## config.mk

```make
export PLATFORM = ihp-sg13g2
export DESIGN_NAME = jtframe_dump_sched
export DESIGN_NICKNAME = d
export VERILOG_FILES = /design/src/rtl/jtframe_dump_sched.sv
export SDC_FILE = /design/constraint.sdc
export NUM_CORES = 1
export LEC_CHECK = 0
export BUFFER_PORTS_ARGS = -buffer_cell sg13g2_buf_2
export CAP_MARGIN = 20
export CORE_AREA = 18 18 201 204
export DETAILED_ROUTE_END_ITERATION = 8
export DIE_AREA = 0 0 219 222
export PLACE_DENSITY_LB_ADDON = 0.12
export SLEW_MARGIN = 40
export SYNTH_ARGS = -nofsm -noshare
export SYNTH_HDL_FRONTEND = slang
export SYNTH_SLANG_ARGS = --single-unit
export TNS_END_PERCENT = 50
```

## constraint.sdc

```tcl
create_clock -name clk -period 1.9 [get_ports clk]
set_input_delay 0.19 -clock clk [delete_from_list [all_inputs] [get_ports clk]]
set_output_delay 0.19 -clock clk [all_outputs]
set_load 0.01 [all_outputs]
```

## src/rtl/jtframe_dump_sched.sv

```systemverilog
// Debug capture window scheduler: counts frames on VS falling edges and opens
// repeated capture windows from a programmed frame or from the end of ROM download.
module jtframe_dump_sched #(
    parameter int FW = 32,
    parameter int LW = 16,
    parameter int RW = 8
) (
    input  logic          clk,
    input  logic          rst,
    input  logic          vs,
    input  logic          downloading,
    input  logic          cfg_mode,
    input  logic [FW-1:0] cfg_start,
    input  logic [LW-1:0] cfg_len,
    input  logic [LW-1:0] cfg_gap,
    input  logic [RW-1:0] cfg_reps,
    output logic [FW-1:0] frame_cnt,
    output logic          dump_on,
    output logic          dump_start,
    output logic          dump_stop,
    output logic          done
);

    typedef enum logic [2:0] {
        ST_IDLE   = 3'd0,
        ST_WAIT   = 3'd1,
        ST_ACTIVE = 3'd2,
        ST_GAP    = 3'd3,
        ST_DONE   = 3'd4
    } state_t;

    state_t        state_r;
    logic          vs_l_r;
    logic          dl_l_r;
    logic [LW-1:0] win_r;
    logic [LW-1:0] gap_r;
    logic [RW-1:0] reps_left_r;
    logic [FW-1:0] cfg_start_r;
    logic [LW-1:0] cfg_len_r;
    logic [LW-1:0] cfg_gap_r;
    logic [RW-1:0] cfg_reps_r;

    logic          vs_fall_s;
    logic          dl_fall_s;
    logic [FW-1:0] frame_nxt_s;

    // A repetition count of zero still produces one window
    function automatic logic [RW-1:0] reps_floor(input logic [RW-1:0] reps);
        return (reps == RW'(0)) ? RW'(1) : reps;
    endfunction

    assign vs_fall_s   = vs_l_r & ~vs;
    assign dl_fall_s   = dl_l_r & ~downloading;
    assign frame_nxt_s = vs_fall_s ? frame_cnt + FW'(1) : frame_cnt;

    // Scheduler state machine, frame counter and all registered outputs
    always_ff @(posedge clk) begin
        if (rst) begin
            state_r     <= ST_IDLE;
            vs_l_r      <= 1'b0;
            dl_l_r      <= 1'b0;
            win_r       <= LW'(0);
            gap_r       <= LW'(0);
            reps_left_r <= RW'(0);
            cfg_start_r <= FW'(0);
            cfg_len_r   <= LW'(0);
            cfg_gap_r   <= LW'(0);
            cfg_reps_r  <= RW'(0);
            frame_cnt   <= FW'(0);
            dump_on     <= 1'b0;
            dump_start  <= 1'b0;
            dump_stop   <= 1'b0;
            done        <= 1'b0;
        end else begin
            vs_l_r     <= vs;
            dl_l_r     <= downloading;
            dump_start <= 1'b0;
            dump_stop  <= 1'b0;
            frame_cnt  <= downloading ? FW'(0) : frame_nxt_s;
            if (downloading && state_r != ST_IDLE) begin
                // A new download aborts any schedule in progress
                state_r   <= ST_IDLE;
                dump_on   <= 1'b0;
                done      <= 1'b0;
                dump_stop <= dump_on;
            end else begin
                case (state_r)
                    ST_IDLE: begin
                        if (!downloading && !cfg_mode) begin
                            cfg_start_r <= cfg_start;
                            cfg_len_r   <= cfg_len;
                            cfg_gap_r   <= cfg_gap;
                            cfg_reps_r  <= cfg_reps;
                            state_r     <= ST_WAIT;
                        end else if (dl_fall_s && cfg_mode) begin
                            cfg_start_r <= cfg_start;
                            cfg_len_r   <= cfg_len;
                            cfg_gap_r   <= cfg_gap;
                            cfg_reps_r  <= cfg_reps;
                            win_r       <= cfg_len;
                            reps_left_r <= reps_floor(cfg_reps);
                            dump_on     <= 1'b1;
                            dump_start  <= 1'b1;
                            state_r     <= ST_ACTIVE;
                        end else begin
                            state_r <= ST_IDLE;
                        end
                    end
                    ST_WAIT: begin
                        if (cfg_start_r == FW'(0) ||
                            (vs_fall_s && frame_nxt_s == cfg_start_r)) begin
                            win_r       <= cfg_len_r;
                            reps_left_r <= reps_floor(cfg_reps_r);
                            dump_on     <= 1'b1;
                            dump_start  <= 1'b1;
                            state_r     <= ST_ACTIVE;
                        end else begin
                            state_r <= ST_WAIT;
                        end
                    end
                    ST_ACTIVE: begin
                        // A zero-length window is never decremented, so it stays open
                        if (vs_fall_s && win_r != LW'(0)) begin
                            if (win_r == LW'(1)) begin
                                if (reps_left_r == RW'(1)) begin
                                    dump_on   <= 1'b0;
                                    dump_stop <= 1'b1;
                                    done      <= 1'b1;
                                    state_r   <= ST_DONE;
                                end else begin
                                    reps_left_r <= reps_left_r - RW'(1);
                                    if (cfg_gap_r == LW'(0)) begin
                                        win_r <= cfg_len_r;
                                    end else begin
                                        dump_on   <= 1'b0;
                                        dump_stop <= 1'b1;
                                        gap_r     <= cfg_gap_r;
                                        state_r   <= ST_GAP;
                                    end
                                end
                            end else begin
                                win_r <= win_r - LW'(1);
                            end
                        end else begin
                            state_r <= ST_ACTIVE;
                        end
                    end
                    ST_GAP: begin
                        if (vs_fall_s) begin
                            if (gap_r == LW'(1)) begin
                                win_r      <= cfg_len_r;
                                dump_on    <= 1'b1;
                                dump_start <= 1'b1;
                                state_r    <= ST_ACTIVE;
                            end else begin
                                gap_r <= gap_r - LW'(1);
                            end
                        end else begin
                            state_r <= ST_GAP;
                        end
                    end
                    ST_DONE: begin
                        state_r <= ST_DONE;
                    end
                    default: begin
                        state_r <= ST_IDLE;
                        dump_on <= 1'b0;
                        done    <= 1'b0;
                    end
                endcase
            end
        end
    end

endmodule

```

# ---- After elaboration in Yosys (flattened, before gate mapping)
# Index checks and enable logic that the tools add are counted.
# Widths: inputs -> output; s select.
dict set report word_totals {
  reg_bits 153
  input_bits 77
  output_inout_bits 36
}
dict set report op_classes {
  add_sub_neg 4
  n_eq_ne 25
  n_mux 70
  n_bitwise 7
  reduce_logical 29
}
# operator n
set ops {}
lappend ops {{$mux 16} 18}
lappend ops {{$mux 32} 3}
lappend ops {{$mux 8} 10}
lappend ops {{$pmux 16 s4} 1}
lappend ops {{$add 32x1->32 const B} 1}
lappend ops {{$eq 16x1->1 const B} 2}
lappend ops {{$eq 32x32->1} 1}
lappend ops {{$logic_not 32->1} 1}
lappend ops {{$pmux 16 s2} 1}
lappend ops {{$sub 16x1->16 const B} 2}
lappend ops {{$pmux 8 s3} 1}
lappend ops {{$mux 1} 23}
lappend ops {{$ne 2x2->1 const B} 11}
lappend ops {{$mux 3} 6}
lappend ops {{$logic_not 16->1} 1}
lappend ops {{$logic_not 8->1} 2}
lappend ops {{$reduce_and 8->1} 2}
lappend ops {{$reduce_bool 16->1} 1}
lappend ops {{$ne 3x3->1 const B} 5}
lappend ops {{$pmux 3 s5} 1}
lappend ops {{$reduce_and 10->1} 1}
lappend ops {{$reduce_and 9->1} 1}
lappend ops {{$eq 8x1->1 const B} 1}
lappend ops {{$sub 8x1->8 const B} 1}
lappend ops {{21 further kinds} 38}

# ---- Logic depth before layout (Yosys ltp)
# Gate-level depths: netlist (run 1).
dict set report logic_depth {
  depth_word 8
  depth_mapped 16
  mapped_depth_nobuf 9
}

# ---- Least setup slack after synthesis (run 1)
# No wires, ideal clock.
dict set report synth_timing {
  path_type {register -> register}
  from {register frame_cnt[0]}
  to {register win_r[7]}
  setup_time_ps 125
  arrival_time_ps 1952
  t_required_ps 1775
  path_slack_ps -177
  stages_incl_launch_ff 16
  path_buffers 6
  cell_sequence {dfrbpq_1 > buf_8 > nand3b_1 > buf_4 > buf_16 > nor3_2 > buf_8 > nand4_1 > a221oi_1 > nand4_1 > nor4_2 > nand4_1 > buf_4 > buf_16 > a221oi_1 > nor3_2}
}
dict set report synth_between {
  elab_chain_cells 7
}
# item line
set synth_lines {}
lappend synth_lines {{start, declared} 17} ;# output logic [FW-1:0] frame_cnt,
lappend synth_lines {{start signal, assigned} 79} ;# frame_cnt <= downloading ? FW'(0) : frame_nxt_s;
lappend synth_lines {{$add 32x1->32} 54} ;# assign frame_nxt_s = vs_fall_s ? frame_cnt + FW'(1) : frame_cnt;
lappend synth_lines {{$mux 32 (*)} 54}
lappend synth_lines {{$eq 32x32->1 (*)} 111} ;# (vs_fall_s && frame_nxt_s == cfg_start_r)) begin
lappend synth_lines {{$logic_and 1x1->1 (*)} 111}
lappend synth_lines {{$logic_or 1x1->1 (*)} 110} ;# if (cfg_start_r == FW'(0) ||
lappend synth_lines {{$ne 2x2->1 (no source line) (*)} n/a}
lappend synth_lines {{$reduce_and 10->1 (no source line) (*)} n/a}
lappend synth_lines {{end signal, assigned} 100} ;# win_r <= cfg_len;
lappend synth_lines {{end signal, assigned} 112} ;# win_r <= cfg_len_r;
lappend synth_lines {{end signal, assigned} 133} ;# win_r <= cfg_len_r;
lappend synth_lines {{end, declared} 35} ;# logic [LW-1:0] win_r;
# Every way passes the cells marked *; elsewhere a longest branch is shown, timed or not.
# A chain may end at the register's enable or synchronous reset.

# ---- Worst setup path after layout (run 1)
dict set report layout_timing {
  from {register vs_l_r}
  to {register reps_left_r[0]}
}
dict set report layout_between {
  elab_chain_cells 7
  word_cells_on_any_way 9
}
# item line
set layout_lines {}
lappend layout_lines {{start, declared} 33} ;# logic vs_l_r;
lappend layout_lines {{start signal, assigned} 75} ;# vs_l_r <= vs;
lappend layout_lines {{$and 1x1->1 (*)} 52} ;# assign vs_fall_s = vs_l_r & ~vs;
lappend layout_lines {{$mux 32} 54}
lappend layout_lines {{$eq 32x32->1} 111}
lappend layout_lines {{$logic_and 1x1->1} 111}
lappend layout_lines {{$logic_or 1x1->1} 110}
lappend layout_lines {{$ne 2x2->1 (no source line)} n/a}
lappend layout_lines {{$reduce_and 8->1 (no source line) (*)} n/a}
lappend layout_lines {{end signal, assigned} 101} ;# reps_left_r <= reps_floor(cfg_reps);
lappend layout_lines {{end signal, assigned} 113} ;# reps_left_r <= reps_floor(cfg_reps_r);
lappend layout_lines {{end signal, assigned} 131} ;# reps_left_r <= reps_left_r - RW'(1);
lappend layout_lines {{end, declared} 37} ;# logic [RW-1:0] reps_left_r;
# Marks and branches as above.

==> results of run 1 <==
[power by group]
group	internal, mW	switching (mW)
registers	4.57	0.0918
clock network	2.52	1.14
logic	0.501	0.625
total	7.59	1.86
[final cells by class]
cell class	count	share of cell area, %
multi-input combinational	933	38.1
sequential	153	31.4
timing repair buffer	466	18.7
clock buffer	51	6.35
tie	153	4.64
inverter	28	0.637
clock inverter	7	0.159
[registers in the layout, indices dropped and copies added, names as in the netlist]
signal	flops
cfg_start_r	32
frame_cnt	32
cfg_gap_r	16
cfg_len_r	16
gap_r	16
win_r	16
cfg_reps_r	8
reps_left_r	8
state_r	3
dl_l_r	1
done	1
dump_on	1
dump_start	1
dump_stop	1
vs_l_r	1
[through the flow]
step	area, µm²	std cells
global placement	21000	1651
CTS	23800	1786
global route	23900	1791
floorplan	19000	1386
finish	23900	1791
detailed placement	21000	1651
[logic make-up (layout without fill, tap and decap cells)]
logic type,count (synthesis),after routing,synth area share (%)
xor gates and xnor gates,51,51,4.16
and+or+nand+nor,598,598,29.5
other,1,153,0.0407
muxes,17,17,1.73
DFF,153,153,42.1
buffers and inverters,147,552,7.58
AOI/OAI and AO/OA,267,267,14.9
[path summary, 6_finish.rpt]
| path | startpoint | end | slack, ns | cells past startpoint |
|---|---|---|---|---|
| worst max register to register | vs_l_r$_SDFF_PP0_ | reps_left_r[0]$_SDFFE_PP0P_ | -0.26 | 13 |
| worst max-delay path | vs_l_r$_SDFF_PP0_ | reps_left_r[0]$_SDFFE_PP0P_ | -0.26 | 13 |
| worst min register to register | cfg_reps_r[0]$_SDFFE_PP0P_ | cfg_reps_r[0]$_SDFFE_PP0P_ | 0.30 | 2 |
| worst min-delay path | downloading | dl_l_r$_SDFF_PP0_ | 0.02 | 3 |
[timing repair]
action / CTS / global route
gates resized for setup: 18 / 13
endpoints found under the hold margin: 67 / 1
setup endpoints to repair: 28 / 44
setup buffers: 10 / 4
gates cloned: 0 / 0
hold buffers: 67 / 1
pin swaps: 24 / 23
[cells in the final DEF, fill, tap and decap left out, drive strengths merged]
master / n
xnor2: 28
o21ai: 79
and4: 12
and2: 14
xor2: 23
nand3: 46
mux2: 17
nor2b: 26
or3: 4
a22oi: 33
nand2b: 32
or4: 3
nor4: 40
a221oi: 21
buf: 449
nand4: 29
nor3: 44
nor2: 106
dlygate4sd3: 68
and3: 12
dfrbpq: 153
nand2: 205
inv: 35
a21oi: 119
tiehi: 153
a21o: 15
or2: 12
nand3b: 13
[Yosys cell counts, drive strengths merged]
library cell	count	area share [%]
mux2	17	1.7
nor3	44	2.4
a21oi	119	6.1
nand4	29	1.8
or3	4	0.29
o21ai	79	4.0
nand3b	13	0.93
or2	12	0.61
nand3	46	2.3
nor2	106	4.3
buf	119	6.7
a22oi	33	2.0
nand2b	32	1.6
nor4	40	2.8
xnor2	28	2.3
or4	3	0.24
a21o	15	1.1
and3	12	0.86
a221oi	21	1.7
tiehi	1	0.041
nor2b	26	1.3
dfrbpq	153	42
inv	28	0.86
nand2	205	8.4
and4	12	0.98
xor2	23	1.9
and2	14	0.71
[worst register-to-register path, stage by stage, from the launching register on]
cell	delay [ns]
dfrbpq_1	0.18
nand3b_1	0.09
buf_4	0.11
buf_4	0.09
or3_1	0.17
and2_1	0.09
nor4_1	0.21
nand4_1	0.23
nor4_2	0.21
buf_1	0.13
nand4_1	0.12
buf_2	0.12
a21o_2	0.16
mux2_1	0.14
[layer usage]
metal   global-route usage, %  up-vias
Metal4                  0.423        0
Metal2                   29.3     4619
Metal3                   16.9      330
Metal1                      -     5343
Metal5                      0        -
==> reports/qor.yml, run 1 <==
detailed_routing:
  metal2Wirelength_um: 21900
  drt-pass1-iter-count: 5
  drc_errors: 0
  top_layer: "Metal4"
  wl_per_cell_um: 23.0
  wirelength_um: 41200
  wl_metal4_um: 1850
  vias: 10300
  via_per_inst: 5.75
  wl_metal3_um: 17400
  ant_nets: 0
  drt-initial-drc-count: 690
die:
  ios: 113
  start_util_pct: 53.8
  coreArea_um2: 33100
  die_x_um: 219
  fp.dieArea_um2: 48600
  num_rows: 48
  taps: 0
  chipHeight_um: 222
synth:
  yosysWarnings: 1
  netlist_area_um2: 17800
  ys_types: 36
  seq_area_frac_synth_pct: 42.1
  ys_ff_latch: 153
  synth_area_per_cell_um2: 14.4
  netlist_instances: 1234
clock_network:
  clock_sinks: 153
  clockRootBuffer: "buf_8"
  numCtsBuffers: 49
  cts_max_level: 5
  clk_latency_ns: 0.37
  cts_tree: "done"
  path_clk_slew_ns: 0.03
  cts_buffer_depth: 3
power_and_ir_drop:
  power_mw: 9.44
  power_density_nw_per_um2: 395
  power_leakage_nw: 729
  ir_drop_mv: 9.87
critical_path:
  cpMaxStageDelayCell: "nand4_1"
  arrival_ns: 2.41
  crit_path_end_kind: "flop"
  path_delay_family: "simple AND/OR/NAND/NOR gates"
  path_buf_inv: 4
  cp-start-kind: "flop"
  cp_slowest_stage_delay_ns: 0.23
  crit_chain: "nand3b_1 -> buf_4 -> buf_4 -> or3_1 -> and2_1 -> nor4_1 -> nand4_1 -> nor4_2 -> buf_1 -> nand4_1 -> buf_2 -> a21o_2 -> mux2_1"
  path_class: "flop to flop"
  cp.required_ns: 2.15
  cp_max_fo: 6
timing:
  worst_pin_slew_ns: 0.418
  holdWs_ns: 0.0247
  finalSetupViolations: 28
  hold_viol_final: 0
  fin_crit_sh_pct: 114
  fmax_mhz: 464
  layout_min_cycle_time_ns: 2.16
  maxSlewViolCount: 0
  skew_ns: 0.00436
  tns_ns: -5.30
  fin_ws_ns: -0.257
  max_slew_margin_pct: 83.3
  rsz0062_at_grt: "true"
  drv_fanout: 1
place:
  post-place-ws_ns: -0.322
  port-buffer-count: 112
  place.gp.congestion: 0.531
  dp_hpwl_um: 31300
outcome:
  violations: "fanout limit, setup timing"
  status: "complete, but fails checks"
global_route:
  antenna_found_initial: 0
  grt_max_degree: 17
  globalRouteOverflowTotal: 0
  grt_util_all_layers_pct: 11.3
  grt_pass1_wl_um: 65300
  grt_pass1_vias: 10200
flow_run:
  maxCapViolCount: 0
layout:
  nets: 1861
  antenna_cells: 0
  fin_util_pct: 72.3
  multi_input_area_um2: 9110
  drive_gt1_share_pct: 14.7
  n_fill_cell: 1554
  ff_latch_area_um2: 7510
  area_delta_synth_final_pct: 34.3
min_path:
  hold_path_class: "input port to flop"
(Power assumes the default switching activity.)
==> inputs of run 2 (changes only) <==
==> constraint.sdc (replaced) <==
create_clock -name clk -period 1.9 [get_ports clk]
set_input_delay 0.38 -clock clk [delete_from_list [all_inputs] [get_ports clk]]
set_output_delay 0.38 -clock clk [all_outputs]
set_load 0.01 [all_outputs]
==> run 2 against run 1 <==
Against the previous run: the flow still finishes with violations (fanout limit, setup timing); fmax down 0.70%; total power decreased by 1.5%; combinational power down 11%; critical endpoint is now win_r[5]$_SDFFE_PP0P_.
==> reports/qor.yml, run 2 (synthesized netlist as in run 1, its figures left out) <==
critical_path:
  cp_slowest_stage_delay_ns: 0.19  # -0.04 ns
  cp.required_ns: 2.15  # about the same
  path_class: "flop to flop"
  cp_max_fo: 7  # +1
  cpMaxStageDelayCell: "dfrbpq_2"
  cp-start-kind: "flop"
  crit_chain: "buf_2 -> nand3_1 -> buf_4 -> nor3_2 -> buf_2 -> buf_8 -> nand4_1 -> buf_1 -> xor2_1 -> nor2_1 -> nor4_2 -> buf_2 -> nand4_1 -> buf_4 -> buf_8 -> a221oi_1 -> nor3_1"
  arrival_ns: 2.42  # about the same
  crit_path_end_kind: "flop"
  critPathMostFrequentCell: "buf_2"
  path_delay_family: "buffers and inverters"
  path_buf_inv: 8  # +4
layout:
  drive_gt1_share_pct: 14.9  # +0.21 points
  nets: 1798  # -3.4%
  area_delta_synth_final_pct: 28.3
  antenna_cells: 0  # unchanged
  n_fill_cell: 1685  # +8.4%
  final_cell_mix: "229 x buf_1, 205 x nand2_1, 154 x buf_2, 153 x tiehi, 150 x dfrbpq_1"
  fin_util_pct: 69.1  # -3.2 points
  reg.largest.list: "cfg_start_r: 32 flops, frame_cnt: 32 flops"
  final_common_cell: "buf_1"
global_route:
  grt_util_all_layers_pct: 11.0  # -0.33 points
  grt_pass1_wl_um: 63400  # -2.9%
  globalRouteOverflowTotal: 0  # unchanged
  grt_max_degree: 17  # unchanged
  grt_pass1_vias: 10000  # -1.6%
  antenna_found_initial: 0  # unchanged
clock_network:
  clockRootBuffer: "buf_8"
  cts_tree: "done"
  cts_buffer_depth: 3  # unchanged
  cts_max_level: 5  # unchanged
  numCtsBuffers: 49  # unchanged
  ctsHoldBuffers: 0  # -100%
  clk_latency_ns: 0.37  # about the same
  path_clk_slew_ns: 0.03  # about the same
  clock_sinks: 153  # unchanged
die:
  coreArea_um2: 33100  # unchanged
  taps: 0  # unchanged
  fp.dieArea_um2: 48600  # unchanged
  ios: 113  # unchanged
  die_x_um: 219  # unchanged
  start_util_pct: 53.8  # unchanged
  num_rows: 48  # unchanged
  chipHeight_um: 222  # unchanged
timing:
  finalSetupViolations: 29  # +3.6%
  tns_ns: -6.04  # -0.733 ns
  fmax_mhz: 460  # -0.70%
  hold_viol_final: 0  # unchanged
  maxSlewViolCount: 0  # unchanged
  fin_crit_sh_pct: 114  # +0.80 points
  layout_min_cycle_time_ns: 2.17  # +0.0152 ns
  rsz0062_at_grt: "true"
  drv_fanout: 1  # unchanged
  max_slew_margin_pct: 87.5  # +4.1 points
  fin_ws_ns: -0.273  # -0.0152 ns
  skew_ns: 0.00498  # +0.000615 ns
  worst_pin_slew_ns: 0.314  # -0.104 ns
detailed_routing:
  wl_per_cell_um: 23.2  # +0.91%
  drt-pass1-iter-count: 5  # unchanged
  drc_errors: 0  # unchanged
  drt-initial-drc-count: 646  # -6.4%
  vias: 10000  # -2.7%
  ant_nets: 0  # unchanged
  wirelength_um: 40000  # -2.8%
  via_per_inst: 5.80  # +1.0%
place:
  port-buffer-count: 112  # unchanged
  dp_hpwl_um: 31200  # -0.48%
  place.gp.congestion: 0.516  # -2.8%
power_and_ir_drop:
  power_mw: 9.30  # -1.5%
  ir_drop_mv: 5.99  # -39%
  power_leakage_nw: 760  # +4.3%
  power_density_nw_per_um2: 407  # +3.1%
outcome:
  status: "complete, but fails checks"
  violations: "fanout limit, setup timing"
flow_run:
  maxCapViolCount: 0  # unchanged
min_path:
  hold_path_class: "input port to flop"
[run 2: per-layer routing]
layer	wire length [µm]	global-route usage, %
Metal2	21200	28.7
Metal3	16700	16.4
Metal4	2120	0.156
Metal5	14	0
[run 2: through the flow]
step	std cells	hold slack [ns]	cell area, µm²	setup slack (ns)
detailed placement	1632	0.295	20800	-0.499
global placement	1632	0.287	20800	-0.449
global route	1726	0.141	22900	-0.422
finish	1726	0.180	22900	-0.273
floorplan	1386	0.277	19000	-0.210
CTS	1719	0.156	22600	-0.252
[run 2: final timing paths]
path	start	endpoint	slack, ns	cells past startpoint
worst max-delay path	frame_cnt[4]$_SDFF_PP0_	win_r[5]$_SDFFE_PP0P_	-0.27	17
worst min register to register	cfg_len_r[13]$_SDFFE_PP0P_	cfg_len_r[13]$_SDFFE_PP0P_	0.30	2
worst max register to register	frame_cnt[4]$_SDFF_PP0_	win_r[5]$_SDFFE_PP0P_	-0.27	17
worst min-delay path	cfg_gap[4]	cfg_gap_r[4]$_SDFFE_PP0P_	0.18	3
[run 2: worst min-delay path, stage by stage]
cell and delay [ns]:
buf_2 0.06, nand2_1 0.03, a21oi_1 0.05
[run 2: timing repair]
item / in CTS / in global routing
setup buffers: 31 / 9
gates resized for setup: 20 / 21
pin swaps: 36 / 43
setup endpoints to repair: 32 / 44
[run 2: cell type report]
type                       count  area (µm²)  area share (%)
multi-input combinational    933        9120            39.9
sequential                   153        7500            32.8
timing repair buffer         403        3430            15.0
clock buffer                  49        1500            6.58
tie                          153        1110            4.86
inverter                      28         152           0.667
clock inverter                 7        38.1           0.167
[run 2: power by group]
part / switching, mW / internal (mW)
Sequential: 0.0986 / 4.57
Combinational: 0.599 / 0.413
Clock: 1.11 / 2.50
